==> config.mk <==
export PLATFORM = asap7
export DESIGN_NAME = instr_sequencer
export DESIGN_NICKNAME = d
export VERILOG_FILES = /design/src/rtl/instr_sequencer.sv
export SDC_FILE = /design/constraint.sdc
export NUM_CORES = 1
export LEC_CHECK = 0
export BUFFER_PORTS_ARGS = -buffer_cell BUFx2_ASAP7_75t_R
export CELL_PAD_IN_SITES_DETAIL_PLACEMENT = 1
export CELL_PAD_IN_SITES_GLOBAL_PLACEMENT = 1
export CORE_MARGIN = 1
export CORE_UTILIZATION = 35
export CORNER = TC
export CTS_BUF_LIST = BUFx16f_ASAP7_75t_R
export DETAILED_ROUTE_END_ITERATION = 8
export GPL_ROUTABILITY_DRIVEN = 0
export GPL_TIMING_DRIVEN = 0
export PLACE_DENSITY = 0.72
export SLEW_MARGIN = 20
export SYNTH_ARGS = -nofsm -noshare
export SYNTH_HDL_FRONTEND = slang
export SYNTH_SLANG_ARGS = --single-unit
==> constraint.sdc <==
# times in ps, capacitances in fF
create_clock -name clk -period 390 [get_ports clk]
set_input_delay 78 -clock clk [delete_from_list [all_inputs] [get_ports clk]]
set_output_delay 78 -clock clk [all_outputs]
set_load 1 [all_outputs]
==> src/rtl/instr_sequencer.sv <==
// Multi-cycle instruction sequencer: fetches 16-bit instructions over a
// req/ack handshake and steps each one through DECODE, EXEC, optional MEM
// and WB, driving register-file fields, ALU opcode and data-memory handshake.
module instr_sequencer #(
  parameter int PC_W  = 4,
  parameter int CNT_W = 8
) (
  input  logic             clk,
  input  logic             rst,
  input  logic             start,
  output logic             imem_req,
  output logic [PC_W-1:0]  imem_addr,
  input  logic             imem_ack,
  input  logic [15:0]      imem_rdata,
  output logic [3:0]       opcode,
  output logic [3:0]       read_reg1,
  output logic [3:0]       read_reg2,
  output logic [3:0]       write_reg,
  output logic             dmem_req,
  output logic             dmem_we,
  output logic [3:0]       dmem_addr,
  input  logic             dmem_ack,
  output logic             reg_write,
  output logic             wb_sel_mem,
  output logic             busy,
  output logic             halted,
  output logic [PC_W-1:0]  pc,
  output logic [CNT_W-1:0] retired
);

  typedef enum logic [2:0] {
    S_IDLE, S_FETCH, S_DECODE, S_EXEC, S_MEM, S_WB, S_HALT
  } state_t;

  localparam logic [3:0] OP_HALT  = 4'hF;
  localparam logic [3:0] OP_LOAD  = 4'hE;
  localparam logic [3:0] OP_STORE = 4'hD;
  localparam logic [3:0] OP_JMP   = 4'hC;

  state_t           state_q, state_d;
  logic [PC_W-1:0]  pc_q, pc_d;
  logic [CNT_W-1:0] ret_q, ret_d;
  logic [15:0]      ir_q, ir_d;

  // Control outputs are flopped from the next state so they line up
  // exactly with the state they describe.
  logic imem_req_q, imem_req_d;
  logic dmem_req_q, dmem_req_d;
  logic dmem_we_q, dmem_we_d;
  logic reg_write_q, reg_write_d;
  logic wb_sel_q, wb_sel_d;
  logic busy_q, busy_d;
  logic halted_q, halted_d;

  logic [3:0] op_q;
  assign op_q = ir_q[15:12];

  // State, datapath and output registers; reset abandons any transfer.
  always_ff @(posedge clk or posedge rst) begin
    if (rst) begin
      state_q     <= S_IDLE;
      pc_q        <= '0;
      ret_q       <= '0;
      ir_q        <= '0;
      imem_req_q  <= 1'b0;
      dmem_req_q  <= 1'b0;
      dmem_we_q   <= 1'b0;
      reg_write_q <= 1'b0;
      wb_sel_q    <= 1'b0;
      busy_q      <= 1'b0;
      halted_q    <= 1'b0;
    end else begin
      state_q     <= state_d;
      pc_q        <= pc_d;
      ret_q       <= ret_d;
      ir_q        <= ir_d;
      imem_req_q  <= imem_req_d;
      dmem_req_q  <= dmem_req_d;
      dmem_we_q   <= dmem_we_d;
      reg_write_q <= reg_write_d;
      wb_sel_q    <= wb_sel_d;
      busy_q      <= busy_d;
      halted_q    <= halted_d;
    end
  end

  // Next-state: instruction stepping, pc update and retire counting.
  always_comb begin
    state_d = state_q;
    pc_d    = pc_q;
    ret_d   = ret_q;
    ir_d    = ir_q;
    unique case (state_q)
      S_IDLE, S_HALT: begin
        if (start) begin
          pc_d    = '0;
          state_d = S_FETCH;
        end
      end
      S_FETCH: begin
        if (imem_ack) begin
          ir_d    = imem_rdata;
          pc_d    = pc_q + PC_W'(1);
          state_d = S_DECODE;
        end
      end
      S_DECODE: begin
        if (op_q == OP_HALT) begin
          ret_d   = ret_q + CNT_W'(1);
          state_d = S_HALT;
        end else begin
          state_d = S_EXEC;
        end
      end
      S_EXEC: begin
        if (op_q == OP_JMP) begin
          pc_d    = PC_W'(ir_q[3:0]);
          ret_d   = ret_q + CNT_W'(1);
          state_d = S_FETCH;
        end else if (op_q == OP_LOAD || op_q == OP_STORE) begin
          state_d = S_MEM;
        end else begin
          state_d = S_WB;
        end
      end
      S_MEM: begin
        if (dmem_ack) begin
          if (op_q == OP_STORE) begin
            ret_d   = ret_q + CNT_W'(1);
            state_d = S_FETCH;
          end else begin
            state_d = S_WB;
          end
        end
      end
      S_WB: begin
        ret_d   = ret_q + CNT_W'(1);
        state_d = S_FETCH;
      end
      default: state_d = S_IDLE;
    endcase
  end

  // Output decode of the upcoming state, registered above.
  always_comb begin
    imem_req_d  = (state_d == S_FETCH);
    dmem_req_d  = (state_d == S_MEM);
    dmem_we_d   = (state_d == S_MEM) && (ir_d[15:12] == OP_STORE);
    reg_write_d = (state_d == S_WB);
    wb_sel_d    = (state_d == S_WB) && (ir_d[15:12] == OP_LOAD);
    busy_d      = (state_d != S_IDLE) && (state_d != S_HALT);
    halted_d    = (state_d == S_HALT);
  end

  assign imem_req   = imem_req_q;
  assign imem_addr  = pc_q;
  assign pc         = pc_q;
  assign retired    = ret_q;
  assign opcode     = ir_q[15:12];
  assign write_reg  = ir_q[11:8];
  assign read_reg1  = ir_q[7:4];
  assign read_reg2  = ir_q[3:0];
  assign dmem_addr  = ir_q[3:0];
  assign dmem_req   = dmem_req_q;
  assign dmem_we    = dmem_we_q;
  assign reg_write  = reg_write_q;
  assign wb_sel_mem = wb_sel_q;
  assign busy       = busy_q;
  assign halted     = halted_q;

endmodule

==> flow_metrics.env, run 1 <==
export IMPL_outcome="complete, no violations"
export IMPL_cts_max_path_buffers=2
export IMPL_synthArstFlopShare=1.00
export IMPL_drt_total_wl_um=555
export IMPL_ir_drop_mv=3.78
export IMPL_wl_m3_um=267
export IMPL_clock_sinks=38
export IMPL_vias=2066
export IMPL_drt_wirelength_per_cell_um=1.48
export IMPL_synth_seq_area_share=0.507
export IMPL_final_nets=328
export IMPL_synth_cells=199
export IMPL_postCtsSetupRepairBufs=0
export IMPL_synthTopCellsByArea="DFFASRHQNx1 51%, INVx1 6.2%, OA21x2 5.7%"
export IMPL_die_area_sq_um=121
export IMPL_synth_cell_types=32
export IMPL_finalNonFillerCells=374
export IMPL_die_w_um=11.0
export IMPL_fin_util=0.483
export IMPL_fill_cells=567
export IMPL_worst_slew_pin_slew_ps=91.9
export IMPL_power_per_cell_area_nw_per_um2=17300
export IMPL_hold_viol_final=0
export IMPL_ys_flop_type="DFFASRHQNx1"
export IMPL_path_max_fanout=10
export IMPL_drive_gt1_frac=0.396
export IMPL_cp_start_kind="register"
export IMPL_holdPathStages=1
export IMPL_syn_area_sq_um=28.4
export IMPL_fmax_ghz=3.50
export IMPL_ioPinCount=64
export IMPL_synth_ff_latch_count=38
export IMPL_grt_util_all_layers=0.0590
export IMPL_core_sq_um=79.9
export IMPL_grt_pass1_wl_um=934
export IMPL_start_util=0.356
export IMPL_clock_root_buffer="BUFx16f"
export IMPL_pre_cts_slack_ps=105
export IMPL_numPortBuffers=63
export IMPL_cts_buffers=5
export IMPL_final_period_utilization=0.733
export IMPL_critical_path_required_ps=412
export IMPL_syn_to_final_growth_pct=35.8
export IMPL_vias_per_cell=5.52
export IMPL_fin_crit_ps=286
export IMPL_cts_tree="built"
export IMPL_multi_input_area_sq_um=10.7
export IMPL_rsz0062_at_grt="no"
export IMPL_drt_initial_drc_count=48
export IMPL_setup_viol=0
export IMPL_seq_area_sq_um=14.4
export IMPL_synth_top_area_frac=0.507
export IMPL_post_cts_resized=0
export IMPL_fin_skew_ps=2.38
export IMPL_grt_max_degree=21
export IMPL_diodes=0
export IMPL_wl_m4_um=64
export IMPL_first_pass_iters=3
export IMPL_slew_headroom=0.713
export IMPL_drc=0
export IMPL_tns_ps=0
export IMPL_leakagePower_uw=0.0271
export IMPL_drv_slew=0
export IMPL_syn_area_per_cell_sq_um=0.143
export IMPL_clk_latency_ps=40
export IMPL_crit_type="reg2reg"
export IMPL_drtAntennaViolNets=0
export IMPL_grt_pass1_vias=2078
export IMPL_m2Wirelength_um=195
export IMPL_yosysWarnings=1
export IMPL_arrival_ps=308
export IMPL_clk_pin_slew_ps=10
export IMPL_num_rows=33
export IMPL_dp_cells=366
export IMPL_hold_path_class="reg2reg"
export IMPL_fp_dieH_um=11.0
export IMPL_rr_worst_depth=6
export IMPL_synth_top_area_cell="DFFASRHQNx1"
export IMPL_grt_ovfl_total=0
export IMPL_hold_buffers=0
export IMPL_setup_ws_ps=104
export IMPL_layout_common_cells="73 x BUFx2, 40 x INVx1, 38 x DFFASRHQNx1, 38 x TIEHIx1"
export IMPL_hpwl_um=446
export IMPL_cap_violations=0
export IMPL_htree_levels=2
export IMPL_final_common_cell="BUFx2"
export IMPL_end_kind="register"
-- sequential cells by signal (all words and copies together), names as in the netlist, 3 cells and up --
signal     flops
ir_q          16
retired        8
imem_addr      4
state_q        3
-- critical path, cell delays in order, from the launching register on --
cell         delay [ps]
DFFASRHQNx1          80
INVx2                27
AND3x1               29
BUFx3                27
AOI221x1             48
INVx1                28
AO22x2               27
-- final cells by class --
cell class / instances / area share
flip-flops and latches: 38 / 0.373
multi-input cells: 101 / 0.278
repair buffers: 64 / 0.126
inverters: 44 / 0.0517
well taps: 66 / 0.0498
tie cells: 38 / 0.0431
clock buffers: 5 / 0.0415
plain buffers: 15 / 0.0332
clock inverters: 3 / 0.00415
-- metrics by stage --
stage / hold slack, ps / area (sq um) / total power (uW)
6_report: 56.8 / 38.6 / 666
5_1_grt: 59.1 / 38.6 / 695
4_1_cts: 57.3 / 38.6 / 673
3_5_place_dp: 57.4 / 36.8 / 535
3_3_place_gp: 56.5 / 36.6 / 530
2_1_floorplan: 54.8 / 30.0 / 447
-- worst paths after layout --
kind | start | slack, ps | to
setup / recovery | state_q[0] | 104 | imem_addr[1]
hold / removal | imem_addr[3] | 57 | imem_addr[3]
setup reg to reg | state_q[0] | 104 | imem_addr[1]
hold reg to reg | imem_addr[3] | 57 | imem_addr[3]
max in group asynchronous | rst | 269 | state_q[2]
min in group asynchronous | rst | 57 | ir_q[15]
-- where the power goes --
group          internal (uW)  leakage (uW)  switching (uW)
combinational            167        0.0180             145
clock                   90.1       0.00269            46.0
sequential               173       0.00647            44.4
total                    430        0.0271             236
-- cells in the mapped netlist (4+ instances only) --
master	count
AND3x1	8
AO21x1	9
BUFx2	10
DFFASRHQNx1	38
INVx1	40
INVx2	4
NAND2x1	16
OA21x2	16
OR3x1	8
OR4x1	5
OR5x1	4
XNOR2x2	5
-- cells by family (layout without fill, tap and decap cells) --
| family | Yosys count | in the layout | synth area share |
|---|---|---|---|
| xor+xnor | 9 | 9 | 0.0523 |
| buf+inv | 59 | 131 | 0.115 |
| flops | 38 | 38 | 0.507 |
| other cells | 1 | 38 | 0.00154 |
| compound gates | 38 | 38 | 0.147 |
| simple gates | 54 | 54 | 0.177 |
-- layer usage --
layer  share of wire  track usage
M2              0.35        0.115
M3              0.48        0.116
M4              0.12       0.0373
M5             0.049       0.0223
M6                 0            0
M7                 0            0
No activity file was read; power rests on OpenSTA's default activity.
==> inputs of run 2 (changes only) <==
- clock period: 390 -> 268 ps (I/O delays scaled with it)
==> run 2 against run 1 <==
Compared with the run above: worst setup slack worse by 100 ps; clock skew hardly changed; largest cell class unchanged; first-iteration DRC count shrank 44%; sequential share of layout area fell by 1.3 points; maximum frequency is 6.6% higher; final cell count rose by 3.7%; clock-buffer cell count is the same.
==> flow_metrics.env, run 2 (synthesis gave the netlist of run 1 again) <==
export IMPL_outcome="complete, no violations"
export IMPL_worst_slew_pin_slew_ps=92.8
export IMPL_largest_reg_flops=16
export IMPL_layout_common_cells="73 x BUFx2, 40 x INVx1, 38 x DFFASRHQNx1, 38 x TIEHIx1"
export IMPL_vias=2137
export IMPL_hold_viol_final=0
export IMPL_top_register="ir_q"
export IMPL_grt_busiest_layer="M3"
export IMPL_drive_gt1_frac=0.425
export IMPL_critPathMaxStageDelay_ps=71
export IMPL_final_common_cell="BUFx2"
export IMPL_fin_crit_ps=268
export IMPL_grt_ovfl_total=0
export IMPL_final_period_utilization=1.00
export IMPL_vias_per_cell=5.51
export IMPL_hpwl_um=446
export IMPL_p_total_uw=1020
export IMPL_drt_total_wl_um=578
export IMPL_htree_levels=2
export IMPL_critical_path_required_ps=286
export IMPL_ioPinCount=64
export IMPL_core_sq_um=79.9
export IMPL_path_cells="OR4x1 > AND2x2 > OA211x2 > AO221x1 > BUFx6f > NOR3x1"
export IMPL_end_kind="register"
export IMPL_crit_type="reg2reg"
export IMPL_cp_start_kind="register"
export IMPL_cap_violations=0
export IMPL_drc=0
export IMPL_hold_path_class="in2async"
export IMPL_ir_drop_mv=5.71
export IMPL_worst_path_buf_inv=1
export IMPL_rsz0062_at_grt="yes"
export IMPL_grt_max_degree=21
export IMPL_numPortBuffers=63
export IMPL_power_per_cell_area_nw_per_um2=25500
export IMPL_drt_wirelength_per_cell_um=1.49
export IMPL_slew_headroom=0.710
export IMPL_hold_buffers=0
export IMPL_drv_slew=0
export IMPL_num_rows=33
export IMPL_leakagePower_uw=0.0293
export IMPL_fin_skew_ps=2.37
export IMPL_arrival_ps=286
export IMPL_dp_cells=366
export IMPL_fmax_ghz=3.73
export IMPL_setup_ws_ps=0.0612
export IMPL_fp_dieH_um=11.0
export IMPL_die_area_sq_um=121
export IMPL_timing_hold_ws_ps=33.5
export IMPL_clk_latency_ps=40
export IMPL_cts_tree="built"
export IMPL_first_pass_iters=2
export IMPL_grt_util_all_layers=0.0605
export IMPL_cts_buffers=5
export IMPL_crit_slowest_cell="DFFASRHQNx1"
export IMPL_start_util=0.356
export IMPL_die_w_um=11.0
export IMPL_clock_sinks=38
export IMPL_use_m3=0.122
export IMPL_final_nets=342
export IMPL_final_cell_area_sq_um=40.1
export IMPL_critical_path_top_delay_family="simple AND/OR/NAND/NOR gates"
export IMPL_clk_pin_slew_ps=10
export IMPL_cts_max_path_buffers=2
export IMPL_finalNonFillerCells=388
export IMPL_placed_area_sq_um=36.8
export IMPL_setup_viol=0
export IMPL_grt_pass1_wl_um=958
export IMPL_drtAntennaViolNets=0
export IMPL_clock_root_buffer="BUFx16f"
export IMPL_grt_pass1_vias=2134
export IMPL_syn_to_final_growth_pct=40.9
export IMPL_pre_cts_slack_ps=-14.3
export IMPL_drt_initial_drc_count=27
export IMPL_grtUsagem2=0.115
export IMPL_diodes=0
export IMPL_m4_usage=0.0373
export IMPL_path_max_fanout=7
-- run 2: cell count changes in the layout (fill, tap and decap cells not counted), sizes merged --
cell  delta
BUF     +14
-- run 2: worst reg2reg max path: stages, from the launching register on --
cell and delay, ps:
DFFASRHQNx1 71, OR4x1 50, AND2x2 26, OA211x2 31, AO221x1 34, BUFx6f 22, NOR3x1 14
-- run 2: where the power goes --
| part | switching (uW) | internal (uW) |
|---|---|---|
| combinational | 229 | 285 |
| sequential | 59.1 | 252 |
| clock | 67.2 | 131 |
-- run 2: what timing repair did --
action	in CTS	in global routing
endpoints found under the setup margin	17	15
pin swaps	1	0
resized for setup	0	4
setup buffers	10	4
endpoints found under the hold margin	0	0
-- run 2: path summary, 6_finish.rpt --
check	slack, ps	start	cells after the start	endpoint
setup / recovery	0.06	ir_q[14]	6	dmem_we
hold / removal	34	rst	2	ir_q[15]
setup reg to reg	0.06	ir_q[14]	6	dmem_we
hold reg to reg	57	imem_addr[3]	1	imem_addr[3]
max in group asynchronous	171	rst	3	state_q[2]
min in group clk	37	imem_rdata[11]	2	ir_q[11]
-- run 2: cell type report --
type / count / area [sq um]
clock buffers: 5 / 1.60
multi-input cells: 101 / 10.7
well taps: 66 / 1.92
fillers: 578 / 39.8
flip-flops and latches: 38 / 14.4
tie cells: 38 / 1.66
plain buffers: 15 / 1.43
clock inverters: 3 / 0.160
repair buffers: 78 / 6.14
inverters: 44 / 2.00
-- run 2: routing by layer --
metal | vias to the layer above | routed length [um] | share of wire
M1 | 836 | - | -
M2 | 1167 | 199 | 0.34
M3 | 100 | 286 | 0.49
M4 | 34 | 65 | 0.11
M5 | 0 | 27 | 0.047
M6 | 0 | 0 | 0
M7 | - | 0 | 0
-- run 2: metrics by stage --
step,setup TNS (ps),utilization
2_1_floorplan,0,-
3_3_place_gp,-81.2,0.458
3_5_place_dp,-83.5,0.461
4_1_cts,0,0.495
5_1_grt,-6.74,0.501
6_report,0,0.501
==> inputs of run 3 (changes only) <==
==> constraint.sdc (replaced) <==
# times in ps, capacitances in fF
create_clock -name clk -period 280 [get_ports clk]
set_input_delay 56 -clock clk [delete_from_list [all_inputs] [get_ports clk]]
set_output_delay 56 -clock clk [all_outputs]
set_load 0.5 [all_outputs]
==> run 3 against run 2 <==
Compared with the run above: maximum frequency shrank 2.1%; cell area shrank 2.1%; total power shrank 8.8%; combinational power shrank 14%; global-route usage shrank 0.14 points; clock-buffer cell count is the same; critical path depth is the same; clock skew is essentially flat; sequential cell count is the same; non-clock buffer count shrank 8; sequential share of layout area grew 0.79 points; critical path type unchanged; critical endpoint unchanged; largest cell class unchanged; highest routed layer unchanged.
==> flow_metrics.env, run 3 (synthesis gave the netlist of run 1 again) <==
export IMPL_outcome="complete, no violations"
export IMPL_cap_violations=0
export IMPL_htree_levels=2
export IMPL_m2Wirelength_um=197
export IMPL_hpwl_um=446
export IMPL_final_nets=334
export IMPL_final_common_cell="BUFx2"
export IMPL_drt_wirelength_per_cell_um=1.48
export IMPL_largest_reg_flops=16
export IMPL_cts_max_path_buffers=2
export IMPL_seq_area_sq_um=14.4
export IMPL_final_period_utilization=0.978
export IMPL_slew_headroom=0.712
export IMPL_rrSetupSlack_ps=6
export IMPL_clk_latency_ps=40
export IMPL_arrival_ps=292
export IMPL_setup_viol=0
export IMPL_critical_path_required_ps=298
export IMPL_grt_util_all_layers=0.0591
export IMPL_ioPinCount=64
export IMPL_fp_dieH_um=11.0
export IMPL_drive_gt1_frac=0.408
export IMPL_grt_pass1_wl_um=935
export IMPL_fin_util=0.491
export IMPL_start_util=0.356
export IMPL_ir_drop_mv=5.35
export IMPL_wl_m4_um=67
export IMPL_drv_slew=0
export IMPL_leakagePower_uw=0.0280
export IMPL_rr_startpoint="ir_q[12]"
export IMPL_fin_skew_ps=2.37
export IMPL_timing_rr_end="dmem_we"
export IMPL_hold_buffers=0
export IMPL_path_max_fanout=7
export IMPL_end_kind="register"
export IMPL_clock_root_buffer="BUFx16f"
export IMPL_drc=0
export IMPL_fmax_ghz=3.65
export IMPL_first_pass_iters=3
export IMPL_numPortBuffers=63
export IMPL_fin_crit_ps=274
export IMPL_core_sq_um=79.9
export IMPL_worst_slew_pin_slew_ps=92.0
export IMPL_cts_buffers=5
export IMPL_fill_cells=573
export IMPL_clk_pin_slew_ps=10
export IMPL_cts_tree="built"
export IMPL_die_w_um=11.0
export IMPL_cp_start_kind="register"
export IMPL_hold_viol_final=0
export IMPL_crit_type="reg2reg"
export IMPL_die_area_sq_um=121
export IMPL_grt_pass1_vias=2081
export IMPL_wl_m3_um=269
export IMPL_grt_ovfl_total=0
export IMPL_timing_critical_path_to="dmem_we"
export IMPL_rr_worst_depth=6
export IMPL_cp_startpoint="ir_q[12]"
export IMPL_drt_total_wl_um=561
export IMPL_top_register="ir_q"
export IMPL_clock_sinks=38
export IMPL_vias=2095
export IMPL_vias_per_cell=5.51
export IMPL_power_per_cell_area_nw_per_um2=23800
export IMPL_grt_max_degree=21
export IMPL_layout_common_cells="73 x BUFx2, 40 x INVx1, 38 x DFFASRHQNx1, 38 x TIEHIx1"
export IMPL_p_total_uw=933
export IMPL_timing_hold_ws_ps=35.5
export IMPL_hold_path_class="in2async"
export IMPL_multi_input_area_sq_um=10.7
export IMPL_drtAntennaViolNets=0
export IMPL_drt_initial_drc_count=39
export IMPL_num_rows=33
export IMPL_syn_to_final_growth_pct=37.8
export IMPL_rsz0062_at_grt="no"
export IMPL_diodes=0
## run 3: cell types whose count changed in the layout (fill, tap and decap cells not counted)
cell	change
AO21x1	+1
BUFx4f	-1
BUFx6f	-2
BUFx3	-5
AO21x2	-1
## run 3: per-layer routing
layer / share of wire / up-vias / track usage
M4: 0.12 / 34 / 0.0373
M7: 0 / - / 0
M6: 0 / 0 / 0
M2: 0.35 / 1130 / 0.115
M1: - / 820 / -
M3: 0.48 / 111 / 0.116
M5: 0.048 / 0 / 0.0223
## run 3: through the flow
step                      area, sq um  std cells  setup TNS (ps)  setup slack [ps]
after CTS                        38.8        375               0              2.12
after floorplan                  30.0        236               0              16.5
after global routing             39.2        380               0             0.476
after detailed placement         36.8        366           -3.70             -2.33
after global placement           36.6        365           -2.64             -1.76
final                            39.2        380               0              6.21
## run 3: worst max-delay path, cell delays in order, from the launching register on
cell	delay, ps
DFFASRHQNx1	77
OR4x1	49
AND2x2	25
OA211x2	31
AO221x1	34
BUFx6f	22
NOR3x1	13
## run 3: worst min path at each step
stage | startpoint | end
global route | rst | ir_q[14]
detailed placement | imem_addr[3] | imem_addr[3]
floorplan | imem_addr[3] | imem_addr[3]
finish | rst | ir_q[15]
global placement | imem_addr[3] | imem_addr[3]
CTS | rst | ir_q[9]
## run 3: power breakdown
part / switching, uW / internal, uW / total, uW
registers: 59.5 / 241 / 301
clock network: 64.2 / 125 / 190
logic: 195 / 248 / 443
total: 319 / 614 / 933
## run 3: final cells by class
type	instances	area share
multi-input cells	101	0.273
repair buffers	70	0.139
well taps	66	0.0491
flip-flops and latches	38	0.368
clock inverters	3	0.00409
inverters	44	0.0510
clock buffers	5	0.0409
plain buffers	15	0.0327
tie cells	38	0.0424
## run 3: what timing repair did
action	in CTS	in global routing
setup endpoints to repair	2	10
gates resized for setup	0	0
setup buffers	1	5
